==> config.mk <==
export PLATFORM = ihp-sg13g2
export DESIGN_NAME = m_macstrobe8
export DESIGN_NICKNAME = d
export VERILOG_FILES = /design/src/rtl/m_macstrobe8.sv
export SDC_FILE = /design/constraint.sdc
export NUM_CORES = 1
export LEC_CHECK = 0
export BUFFER_PORTS_ARGS = -buffer_cell sg13g2_buf_1
export CAP_MARGIN = 5
export CORE_AREA = 22 22 90 93
export CTS_CLUSTER_SIZE = 8
export DETAILED_ROUTE_END_ITERATION = 10
export DIE_AREA = 0 0 112 115
export RECOVER_POWER = 50
export SLEW_MARGIN = 10
export SYNTH_ARGS = -nofsm -noshare
export SYNTH_HDL_FRONTEND = slang
export SYNTH_SLANG_ARGS = --single-unit
==> constraint.sdc <==
create_clock -name CLK -period 1.05 [get_ports CLK]
set_input_delay 0.1575 -clock CLK [delete_from_list [all_inputs] [get_ports CLK]]
set_output_delay 0.1575 -clock CLK [all_outputs]
set_load 0.03 [all_outputs]
==> src/rtl/m_macstrobe8.sv <==
// m_macstrobe8: registered 8-way one-hot strobe sequencer (start index + burst length).
// Latency: LOAD sampled at edge n gives the first strobe on Q right after that edge; DONE follows the last strobe.
// Backpressure: HOLD freezes an active burst, ABORT kills it without DONE, and LOAD is ignored while ACTIVE.
//
// Ports:
//   CLK    system clock, rising edge
//   RESET  asynchronous active-high reset
//   SEL    [2:0] start line of the burst, sampled with LOAD
//   LEN    [2:0] burst length, sampled with LOAD (0 encodes 8)
//   LOAD   start request, honoured in IDLE or FINISH only
//   HOLD   freeze the active burst for one cycle per sampled-high edge
//   ABORT  terminate the active burst, no DONE
//   Q      [7:0] one-hot strobe lines, registered
//   BUSY   high while a burst is active
//   DONE   one-cycle pulse after the last strobe of a completed burst

module m_macstrobe8 (
   input  logic       CLK,
   input  logic       RESET,
   input  logic [2:0] SEL,
   input  logic [2:0] LEN,
   input  logic       LOAD,
   input  logic       HOLD,
   input  logic       ABORT,
   output logic [7:0] Q,
   output logic       BUSY,
   output logic       DONE
);

   typedef enum logic [1:0] {
      ST_IDLE   = 2'd0,
      ST_ACTIVE = 2'd1,
      ST_FINISH = 2'd2
   } state_t;

   state_t     state;
   state_t     state_nxt;
   logic [2:0] idx;
   logic [2:0] idx_nxt;
   logic [3:0] rem;
   logic [3:0] rem_nxt;

   logic [3:0] len_dec;
   logic       start;
   logic [7:0] q_nxt;
   logic       busy_nxt;
   logic       done_nxt;

   // LEN=0 encodes a full 8-strobe burst.
   assign len_dec = (LEN == 3'd0) ? 4'd8 : {1'b0, LEN};

   // Next-state and next-output logic. The outputs are computed from the
   // next state so that they can be registered and still line up with the
   // state they describe.
   always_comb begin
      state_nxt = state;
      idx_nxt   = idx;
      rem_nxt   = rem;
      start     = 1'b0;

      case (state)
         ST_IDLE: begin
            if (LOAD) begin
               start = 1'b1;
            end
         end

         ST_ACTIVE: begin
            // ABORT beats HOLD, which beats advance.
            if (ABORT) begin
               state_nxt = ST_IDLE;
            end else if (HOLD) begin
               state_nxt = ST_ACTIVE;
            end else if (rem == 4'd1) begin
               state_nxt = ST_FINISH;
            end else begin
               idx_nxt = idx + 3'd1;   // 3-bit add wraps 7 -> 0
               rem_nxt = rem - 4'd1;
            end
         end

         ST_FINISH: begin
            // A LOAD here chains straight into the next burst without an idle gap.
            if (LOAD) begin
               start = 1'b1;
            end else begin
               state_nxt = ST_IDLE;
            end
         end

         default: begin
            state_nxt = ST_IDLE;
         end
      endcase

      if (start) begin
         state_nxt = ST_ACTIVE;
         idx_nxt   = SEL;
         rem_nxt   = len_dec;
      end

      q_nxt    = 8'h00;
      busy_nxt = 1'b0;
      done_nxt = 1'b0;
      if (state_nxt == ST_ACTIVE) begin
         q_nxt    = 8'h01 << idx_nxt;
         busy_nxt = 1'b1;
      end
      if (state_nxt == ST_FINISH) begin
         done_nxt = 1'b1;
      end
   end

   always_ff @(posedge CLK or posedge RESET) begin
      if (RESET) begin
         state <= ST_IDLE;
         idx   <= 3'd0;
         rem   <= 4'd0;
         Q     <= 8'h00;
         BUSY  <= 1'b0;
         DONE  <= 1'b0;
      end else begin
         state <= state_nxt;
         idx   <= idx_nxt;
         rem   <= rem_nxt;
         Q     <= q_nxt;
         BUSY  <= busy_nxt;
         DONE  <= done_nxt;
      end
   end

endmodule

==> key figures, run 1 <==
Flow run
  – Max-cap violation count: 0

Synthesis
  – Synth top area cells: dfrbpq_1 (53%), nor2_1 (4.2%), nand2_1 (3.7%)
  – Commonest cells post-synth: dfrbpq_1 (17), nor2_1 (9), nand2_1 (8), o21ai_1 (6), nor3_1 (5)
  – Top_reg_cell synth: dfrbpq_1
  – Synth Net Count: around 100
  – Most common cell in the netlist: dfrbpq_1
  – Ys Warns: 1
  – Area leader, netlist: dfrbpq_1
  – Post-synth top area share: 0.532
  – Sequential share of the synthesized area: 0.532
  – Syn Area/Cell: 17.4 sq um
  – Synth Cell Area: 1570 sq um
  – Post-Syn Instances: 90
  – #FFs+latches synth: 17
  – Synth cell types: 29

Final layout
  – Share of cells above drive strength 1: 0.200
  – Layout net count: 145
  – Register Area: 836 sq um
  – Final std cells w/o fill: 135
  – # diodes: 0
  – P&R area growth vs syn: 23.6%
  – Final design instance area without fill: 1940 sq um
  – Area of the multi-input gates: 719 sq um
  – Number of fill cells in the layout: 303

Global route
  – Tot GR Track Use: 0.0339
  – First-pass GRT wire length: ~4600 microns
  – Grt ovf: 0
  – Largest net degree at the start of global routing: 9
  – Vias in the first global route: 745
  – Initial antenna violation count: 0

Floorplanning
  – IO Pins: 21
  – Core ar.: 4600 sq um
  – N_taps: 0
  – Die area: between 10000 and 15000 sq um
  – Row count: 18
  – Chip Width: 112 microns
  – Die height: 115 microns
  – Starting density of the core: 0.340

Critical path
  – Arrival time at the worst endpoint: 1.15 ns
  – Critical Path Sink Type: flip-flop
  – RR Endpoint: Q[5]
  – Slack of the worst reg-to-reg path: -0.04 ns
  – Req. time, crit path: ~1.1 ns
  – Setup CP Type: reg -> reg
  – Peak fanout along the critical path: 5
  – Crit path launch type: flip-flop
  – RR Startpoint: rem[1]
  – Worst reg2reg path depth: 6

Clocking
  – Htree depth: 2
  – Clk buf depth: 2
  – Clock root buffer: buf_2
  – Hold_buf cts: 0
  – CTS tree: done
  – Total CTS buffers: 5
  – Clock Sinks: 17
  – Clock slew seen by the registers of the worst setup and hold paths: 0.06 ns
  – Clock Latency Late Sink: 0.19 ns

Min path
  – Hold endpoint: rem[1]
  – Hold/Removal Path Class: in -> reg
  – Hold depth: 3
  – Hold path startpoint: LEN[1]

Placed design
  – Hpwl dp: 2320 microns
  – Cell Area, Placed: 1800 sq um
  – Placer Congestion: 0.486
  – Number of port buffers: 20
  – Pre-CTS setup slack: -0.0109 ns
  – Cells after DPL: around 120

Route
  – Vias: between 700 and 800
  – DRC violations left: 0
  – Routed wire length: about 3000 microns
  – Final ANT Viol Nets: 0
  – Wire per inst: 22.2 microns
  – Drt pass-1 iters: 4
  – Avg Vias per Cell: around 5.7
  – DR iter-0 viols: between 40 and 50

Timing
  – Minimum clock period: approximately 1.1 ns
  – Setup Skew: approximately 0.005 ns
  – Final Max Tran Viols: 0
  – Final setup fails: 2
  – RSZ-0062 raised after global routing: true
  – Worst slew margin: 0.923
  – Final setup margin: -0.0390 ns
  – Hold Slack: 0.147 ns
  – Max-fanout violation count: 0
  – Setup TNS Final: -0.0738 ns
  – Slew of the pin with the lowest slew margin: roughly 0.19 ns
  – Fmax: 918 MHz
  – Fin crit share: 1.04
  – Final hold violation count: 0

Power
  – Pwr/cell area: 1050 nW/um^2
  – VDD IR max: 5780 uV
  – Static Leakage: 172 nW

Run status
  – Failing checks: setup timing
  – Outcome: finished, violations left
[layer usage]
layer   wire [microns]  global-route usage
Metal5               0                   0
Metal4             157                   0
Metal3            1250              0.0499
Metal2            1580              0.0921
[metrics by stage]
stage	util	total power, mW
5_1_grt	0.420	2.14
2_1_floorplan	-	1.57
4_1_cts	0.410	2.00
3_3_place_gp	0.392	1.72
6_report	0.420	2.03
3_5_place_dp	0.392	1.74
[kinds of logic after synthesis]
| kind of cell | share of synthesized area |
|---|---|
| flops | 0.532 |
| xor+xnor | 0.0371 |
| compound gates | 0.0834 |
| buf+inv | 0.0359 |
| simple gates | 0.287 |
| mux | 0.0243 |
[placed cells by master, fill, tap and decap left out, types with 3 or more instances in the layout]
| master | Yosys | layout |
|---|---|---|
| a21oi_1 | 3 | 3 |
| and2_1 | 4 | 4 |
| and3_1 | 3 | 3 |
| buf_1 | 0 | 37 |
| buf_2 | 1 | 7 |
| dfrbpq_1 | 17 | 15 |
| inv_1 | 4 | 7 |
| nand2_1 | 8 | 8 |
| nand2b_2 | 2 | 3 |
| nor2_1 | 9 | 8 |
| nor3_2 | 2 | 6 |
| o21ai_1 | 6 | 6 |
| xnor2_1 | 4 | 4 |
[worst max-delay path, cell delays in order (launching register included)]
cell and delay, ns:
dfrbpq_1 0.18, or2_2 0.13, o21ai_1 0.17, mux2_1 0.21
and2_2 0.12, buf_1 0.08, nor3_2 0.06
[sequential cells by signal, summed over array words and instances (netlist names)]
| register | cells |
|---|---|
| DONE | 1 |
| Q | 8 |
| BUSY | 1 |
| idx | 3 |
| rem | 4 |
[layout make-up]
type | instances | share of cell area
flip-flops and latches | 17 | 0.432
clock buffers | 5 | 0.0234
clock inverters | 3 | 0.00843
repair buffers | 39 | 0.148
multi-input cells | 66 | 0.371
inverters | 5 | 0.0169
[worst max path at each step]
stage / startpoint / to / slack (ns) / cells past startpoint
2_1_floorplan: rem[1] / Q[6] / 0.01 / 6
3_3_place_gp: LOAD / Q[4] / -0.003 / 6
6_report: rem[1] / Q[5] / -0.04 / 6
5_1_grt: rem[1] / Q[6] / -0.09 / 6
4_1_cts: rem[1] / Q[6] / -0.03 / 6
3_5_place_dp: rem[2] / Q[4] / -0.01 / 5
[power breakdown]
group	internal, mW	switching [mW]
Combinational	0.273	0.351
Clock	0.103	0.145
Sequential	1.09	0.0637
[repair_timing]
item,CTS,global route
pin swaps,2,6
setup endpoints to repair,3,14
setup buffers,2,2
resized for setup,1,8
endpoints found under the hold margin,0,0
Power figures use the tool's default switching activity.
==> run 2, diff against run 1 <==
--- a/config.mk
+++ b/config.mk
@@ -5,12 +5,15 @@
 export SDC_FILE = /design/constraint.sdc
 export NUM_CORES = 1
 export LEC_CHECK = 0
-export BUFFER_PORTS_ARGS = -buffer_cell sg13g2_buf_1
 export CAP_MARGIN = 5
+export CELL_PAD_IN_SITES_DETAIL_PLACEMENT = 1
+export CELL_PAD_IN_SITES_GLOBAL_PLACEMENT = 1
 export CORE_AREA = 22 22 90 93
 export CTS_CLUSTER_SIZE = 8
 export DETAILED_ROUTE_END_ITERATION = 10
 export DIE_AREA = 0 0 112 115
+export DONT_BUFFER_PORTS = 1
+export PLACE_DENSITY_LB_ADDON = 0.1
 export RECOVER_POWER = 50
 export SLEW_MARGIN = 10
 export SYNTH_ARGS = -nofsm -noshare
==> run 2 against run 1 <==
The run still ends with setup timing unresolved. Non-clock buffer count down 21. Critical path depth unchanged. Clock skew rose by 0.0013 ns. Largest power group unchanged. Worst hold slack worse by 0.084 ns. Final cell count shrank 16%. Sequential power is 3% higher. First-iteration DRC count shrank 8.2%. Critical path type unchanged. Sequential share of layout area is 3.9 points higher. Die area is the same. Worst setup slack better by 0.00082 ns.
==> key figures, run 2 (same netlist as run 1, synthesis figures left out) <==
Run status
  – Outcome: finished, violations left
  – Failing checks: setup timing

Timing
  – RSZ-0062 raised after global routing: true
  – Slew of the pin with the lowest slew margin: 0.223 ns (+0.0290 ns)
  – Worst slew margin: 0.911 (-0.0116)
  – Minimum clock period: 1.09 ns (-0.000823 ns)
  – Final hold violation count: 0 (unchanged)
  – Final Max Tran Viols: 0 (unchanged)
  – Fin crit share: 1.04 (about the same)
  – Setup Skew: 0.00629 ns (+0.00131 ns)
  – Hold Slack: 0.0628 ns (-0.0840 ns)
  – Max-fanout violation count: 0 (unchanged)
  – Final setup margin: -0.0381 ns (+0.000823 ns)
  – Final setup fails: 5 (+3)
  – Fmax: 919 MHz (about the same)

Placed design
  – Cells after DPL: 103 (-16%)
  – Placer Congestion: 0.491 (+0.99%)
  – Number of port buffers: 0 (-100%)
  – Cell Area, Placed: 1660 sq um (-8.1%)
  – Pre-CTS setup slack: -0.0393 ns (-0.0284 ns)
  – Hpwl dp: 2380 microns (+2.4%)

Floorplanning
  – N_taps: 0 (unchanged)
  – Chip Width: 112 microns (unchanged)
  – Starting density of the core: 0.340 (unchanged)
  – Die height: 115 microns (unchanged)
  – Die area: 12900 sq um (unchanged)
  – Row count: 18 (unchanged)
  – IO Pins: 21 (unchanged)
  – Core ar.: 4600 sq um (unchanged)

Final layout
  – Most frequent cells in the layout: buf_1 (16), dfrbpq_1 (15), nand2_1 (8), nor2_1 (8), inv_1 (7)
  – Max reg flops: 8 (unchanged)
  – Final core occ: 0.386 (-0.0347)
  – Number of fill cells in the layout: 329 (+8.6%)
  – Final design instance area without fill: 1780 sq um (-8.2%)
  – Biggest register: Q
  – P&R area growth vs syn: 13.4%
  – Final std cells w/o fill: 114 (-16%)
  – Commonest non-fill, non-tap cell in the layout: buf_1
  – Layout net count: 124 (-14%)
  – # diodes: 0 (unchanged)
  – Share of cells above drive strength 1: 0.219 (+0.0193)
  – Largest registers: Q: 8 flops, rem: 4 flops, idx: 3 flops

Global route
  – Vias in the first global route: 709 (-4.8%)
  – Grt ovf: 0 (unchanged)
  – Initial antenna violation count: 0 (unchanged)
  – Tot GR Track Use: 0.0356 (+0.00164)
  – Largest net degree at the start of global routing: 9 (unchanged)
  – First-pass GRT wire length: 4570 microns (-1.1%)

Power
  – Pwr/cell area: 1110 nW/um^2 (+6.4%)
  – Static Leakage: 174 nW (+1.2%)
  – VDD IR max: 4060 uV (-30%)

Route
  – Avg Vias per Cell: 5.86 (+2.3%)
  – Final ANT Viol Nets: 0 (unchanged)
  – Vias: 668 (-14%)
  – DR iter-0 viols: 45 (-8.2%)
  – Routed wire length: 2960 microns (-1.0%)
  – Wire per inst: 26.0 microns (+17%)
  – DRC violations left: 0 (unchanged)
  – Drt pass-1 iters: 4 (unchanged)

Critical path
  – Arrival time at the worst endpoint: 1.16 ns (about the same)
  – RR Endpoint: Q[6]
  – Req. time, crit path: 1.12 ns (about the same)
  – Slowest Stage Delay on Critical Path: 0.20 ns (about the same)
  – Worst reg2reg path depth: 6 (unchanged)
  – Slowest cell on the critical path: mux2_1
  – Slack of the worst reg-to-reg path: -0.04 ns (about the same)
  – Crit path launch type: flip-flop
  – Critical Path Sink Type: flip-flop
  – Setup CP Type: reg -> reg
  – RR Startpoint: rem[2]
  – Peak fanout along the critical path: 5 (unchanged)
  – Critical Path, Cell by Cell: or2_2, o21ai_1, mux2_1, and2_2, inv_4, and3_1

Min path
  – Hold/Removal Path Class: in -> reg
  – Hold path startpoint: LEN[2]
  – Hold endpoint: rem[2]
  – Hold depth: 2 (-1)

Clocking
  – Clk buf depth: 2 (unchanged)
  – Clock root buffer: buf_2
  – Clock slew seen by the registers of the worst setup and hold paths: 0.06 ns (about the same)
  – Htree depth: 2 (unchanged)
  – Clock Sinks: 17 (unchanged)
  – Total CTS buffers: 5 (unchanged)
  – Clock Latency Late Sink: 0.19 ns (about the same)
  – Hold_buf cts: 0 (unchanged)
  – CTS tree: done

Flow run
  – Max-cap violation count: 0 (unchanged)
run 2: cell type report:
class	count	area (sq um)	area share
flip-flops and latches	17	836	0.471
repair buffers	18	140	0.0787
inverters	5	32.7	0.0184
clock buffers	5	45.4	0.0255
clock inverters	3	16.3	0.00919
multi-input cells	66	706	0.397
run 2: power by group:
part / internal [mW] / switching, mW
Sequential: 1.09 / 0.103
Clock: 0.103 / 0.145
Combinational: 0.247 / 0.288
run 2: per-layer routing:
metal	wire, microns	vias to the layer above	global-route usage
Metal5	0	-	0
Metal1	-	363	-
Metal4	3	0	0
Metal2	1560	303	0.0902
Metal3	1400	2	0.0569
run 2: critical path, delay by kind of cell, from the launching register on:
family                 cells  cell delay [ns]
DFF                        1             0.18
muxes                      1             0.20
buffers and inverters      1             0.04
and+or+nand+nor            3             0.36
AOI/OAI and AO/OA          1             0.18
run 2: worst max-delay path by stage:
stage	endpoint	slack [ns]	startpoint	depth (start not counted)
CTS	Q[6]	-0.04	rem[2]	6
floorplan	Q[6]	0.01	rem[1]	6
finish	Q[6]	-0.04	rem[2]	6
global placement	Q[4]	-0.0003	rem[2]	5
detailed placement	Q[6]	-0.04	rem[2]	6
global route	Q[7]	-0.11	rem[1]	5
run 2: timing repair:
action                     CTS  global route
setup endpoints to repair    8            13
hold endpoints to repair     0             0
pin swaps                    4             7
setup buffers                2             1
gates resized for setup      0             7
run 2: per-stage QoR:
| stage | setup TNS (ns) | power (mW) |
|---|---|---|
| detailed placement | -0.0786 | 1.72 |
| CTS | -0.130 | 1.98 |
| finish | -0.0835 | 1.98 |
| floorplan | 0 | 1.57 |
| global placement | -0.000279 | 1.71 |
| global route | -0.718 | 2.11 |
==> run 3, diff against run 2 <==
--- a/config.mk
+++ b/config.mk
@@ -15,6 +15,7 @@
 export DONT_BUFFER_PORTS = 1
 export PLACE_DENSITY_LB_ADDON = 0.1
 export RECOVER_POWER = 50
+export SETUP_SLACK_MARGIN = 0.15
 export SLEW_MARGIN = 10
 export SYNTH_ARGS = -nofsm -noshare
 export SYNTH_HDL_FRONTEND = slang
==> run 3 against run 2 <==
The flow still finishes with violations (setup timing). Worst setup slack better by 0.0020 ns. Sequential share of layout area down 1.4 points. Final cell count up 3.5%. Non-clock buffer count up 4. Global-route usage up 0.11 points.
==> key figures, run 3 (same netlist as run 1, synthesis figures left out) <==
Global route
  – First-pass GRT wire length: 4790 microns (+4.7%)
  – Vias in the first global route: 757 (+6.8%)
  – Largest net degree at the start of global routing: 9 (unchanged)
  – Tot GR Track Use: 0.0367 (+0.00115)
  – Grt ovf: 0 (unchanged)
  – Initial antenna violation count: 0 (unchanged)

Clocking
  – Clock Sinks: 17 (unchanged)
  – Clk buf depth: 2 (unchanged)
  – CTS tree: done
  – Total CTS buffers: 5 (unchanged)
  – Clock Latency Late Sink: 0.20 ns (about the same)
  – Clock root buffer: buf_2
  – Htree depth: 2 (unchanged)
  – Clock slew seen by the registers of the worst setup and hold paths: 0.06 ns (about the same)

Placed design
  – Cell Area, Placed: 1660 sq um (unchanged)
  – Cells after DPL: 103 (unchanged)
  – Number of port buffers: 0 (unchanged)
  – Hpwl dp: 2380 microns (+0.24%)
  – Placer Congestion: 0.492 (+0.29%)

Final layout
  – Largest registers: Q: 8 flops, rem: 4 flops, idx: 3 flops
  – Most frequent cells in the layout: dfrbpq_1 (15), buf_1 (15), buf_2 (10)
  – Final design instance area without fill: 1830 sq um (+3.0%)
  – # diodes: 0 (unchanged)
  – Layout net count: 128 (+3.2%)
  – Share of cells above drive strength 1: 0.271 (+0.0519)
  – P&R area growth vs syn: 16.8%
  – Final std cells w/o fill: 118 (+3.5%)
  – Biggest register: Q
  – Final core occ: 0.397 (+0.0114)
  – Max reg flops: 8 (unchanged)

Timing
  – Hold Slack: 0.0541 ns (-0.00867 ns)
  – RSZ-0062 raised after global routing: true
  – Minimum clock period: 1.09 ns (-0.00196 ns)
  – Final Max Tran Viols: 0 (unchanged)
  – Slew of the pin with the lowest slew margin: 0.214 ns (-0.00866 ns)
  – Worst slew margin: 0.915 (+0.00346)
  – Setup Skew: 0.00915 ns (+0.00286 ns)
  – Fmax: 921 MHz (+0.18%)
  – Fin crit share: 1.03 (-0.00186)
  – Final hold violation count: 0 (unchanged)
  – Max-fanout violation count: 0 (unchanged)
  – Final setup fails: 5 (unchanged)
  – Final setup margin: -0.0362 ns (+0.00196 ns)

Critical path
  – Setup CP Type: reg -> reg
  – Most used cell, CP: buf_2
  – Crit path launch type: flip-flop
  – Peak fanout along the critical path: 5 (unchanged)
  – Buffer and inverter count on the worst path: 2 (+1)
  – Slowest Stage Delay on Critical Path: 0.19 ns (about the same)
  – Arrival time at the worst endpoint: 1.15 ns (about the same)
  – Req. time, crit path: 1.11 ns (about the same)
  – Critical Path Sink Type: flip-flop
  – CP delay by family, top: simple AND/OR/NAND/NOR gates
  – Slowest cell on the critical path: dfrbpq_1
  – Critical Path, Cell by Cell: or2_2, o21ai_1, buf_2, mux2_1, and2_2, buf_2, nor3_2

Floorplanning
  – Core ar.: 4600 sq um (unchanged)
  – N_taps: 0 (unchanged)
  – Starting density of the core: 0.340 (unchanged)
  – Die area: 12900 sq um (unchanged)
  – Chip Width: 112 microns (unchanged)
  – Row count: 18 (unchanged)
  – IO Pins: 21 (unchanged)
  – Die height: 115 microns (unchanged)

Power
  – Pwr/cell area: 1110 nW/um^2 (+0.12%)
  – Static Leakage: 170 nW (-2.3%)
  – Total power: 2.04 mW (+3.1%)
  – VDD IR max: 6520 uV (+60%)

Route
  – DR iter-0 viols: 21 (-53%)
  – Vias: 684 (+2.4%)
  – Final ANT Viol Nets: 0 (unchanged)
  – Avg Vias per Cell: 5.80 (-1.1%)
  – DRC violations left: 0 (unchanged)
  – Wire per inst: 26.4 microns (+1.4%)
  – Routed wire length: 3110 microns (+4.9%)
  – Drt pass-1 iters: 4 (unchanged)

Run status
  – Outcome: finished, violations left
  – Failing checks: setup timing

Flow run
  – Max-cap violation count: 0 (unchanged)

Min path
  – Hold/Removal Path Class: in -> reg
run 3: worst paths after layout:
kind	cells past startpoint	slack, ns	endpoint	start
hold reg to reg	3	0.41	rem[3]	rem[3]
hold / removal	2	0.05	rem[2]	LEN[2]
max in group asynchronous	2	0.63	Q[3]	RESET
min in group asynchronous	1	0.14	Q[4]	RESET
setup / recovery	7	-0.04	Q[5]	rem[1]
setup reg to reg	7	-0.04	Q[5]	rem[1]
run 3: report_power, final:
group	total, mW	internal (mW)	switching [mW]
Clock	0.261	0.103	0.157
Sequential	1.20	1.09	0.107
Combinational	0.581	0.279	0.302
Total	2.04	1.47	0.567
run 3: area by class of cell:
| cell class | count | area [sq um] |
|---|---|---|
| fill | 334 | 2780 |
| sequential | 17 | 836 |
| multi-input combinational | 66 | 715 |
| timing repair buffer | 22 | 183 |
| clock buffer | 5 | 45.4 |
| inverter | 5 | 32.7 |
| clock inverter | 3 | 16.3 |
run 3: stage by stage:
stage / setup WS [ns] / TNS, ns
after floorplan: 0.0182 / 0
after global placement: 0.00978 / 0
after detailed placement: -0.0348 / -0.0613
after CTS: -0.0179 / -0.0366
after global routing: -0.0942 / -0.601
final: -0.0362 / -0.0905
run 3: per-layer routing:
layer	wire, microns	vias to the layer above	global-route usage
Metal5	0	-	0
Metal3	1450	2	0.0594
Metal2	1650	308	0.0921
Metal1	-	374	-
Metal4	15	0	0
run 3: what timing repair did:
| item | CTS | global route |
|---|---|---|
| hold buffers | 0 | 0 |
| setup buffers | 3 | 4 |
| pin swaps | 10 | 7 |
| gates cloned | 0 | 0 |
| gates resized for setup | 6 | 8 |
| setup endpoints to repair | 15 | 16 |
run 3: worst register-to-register path, stage by stage, from the launching register on:
cell and delay, ns:
dfrbpq_1 0.19, or2_2 0.14, o21ai_1 0.09, buf_2 0.11, mux2_1 0.16, and2_2 0.12
buf_2 0.09, nor3_2 0.07
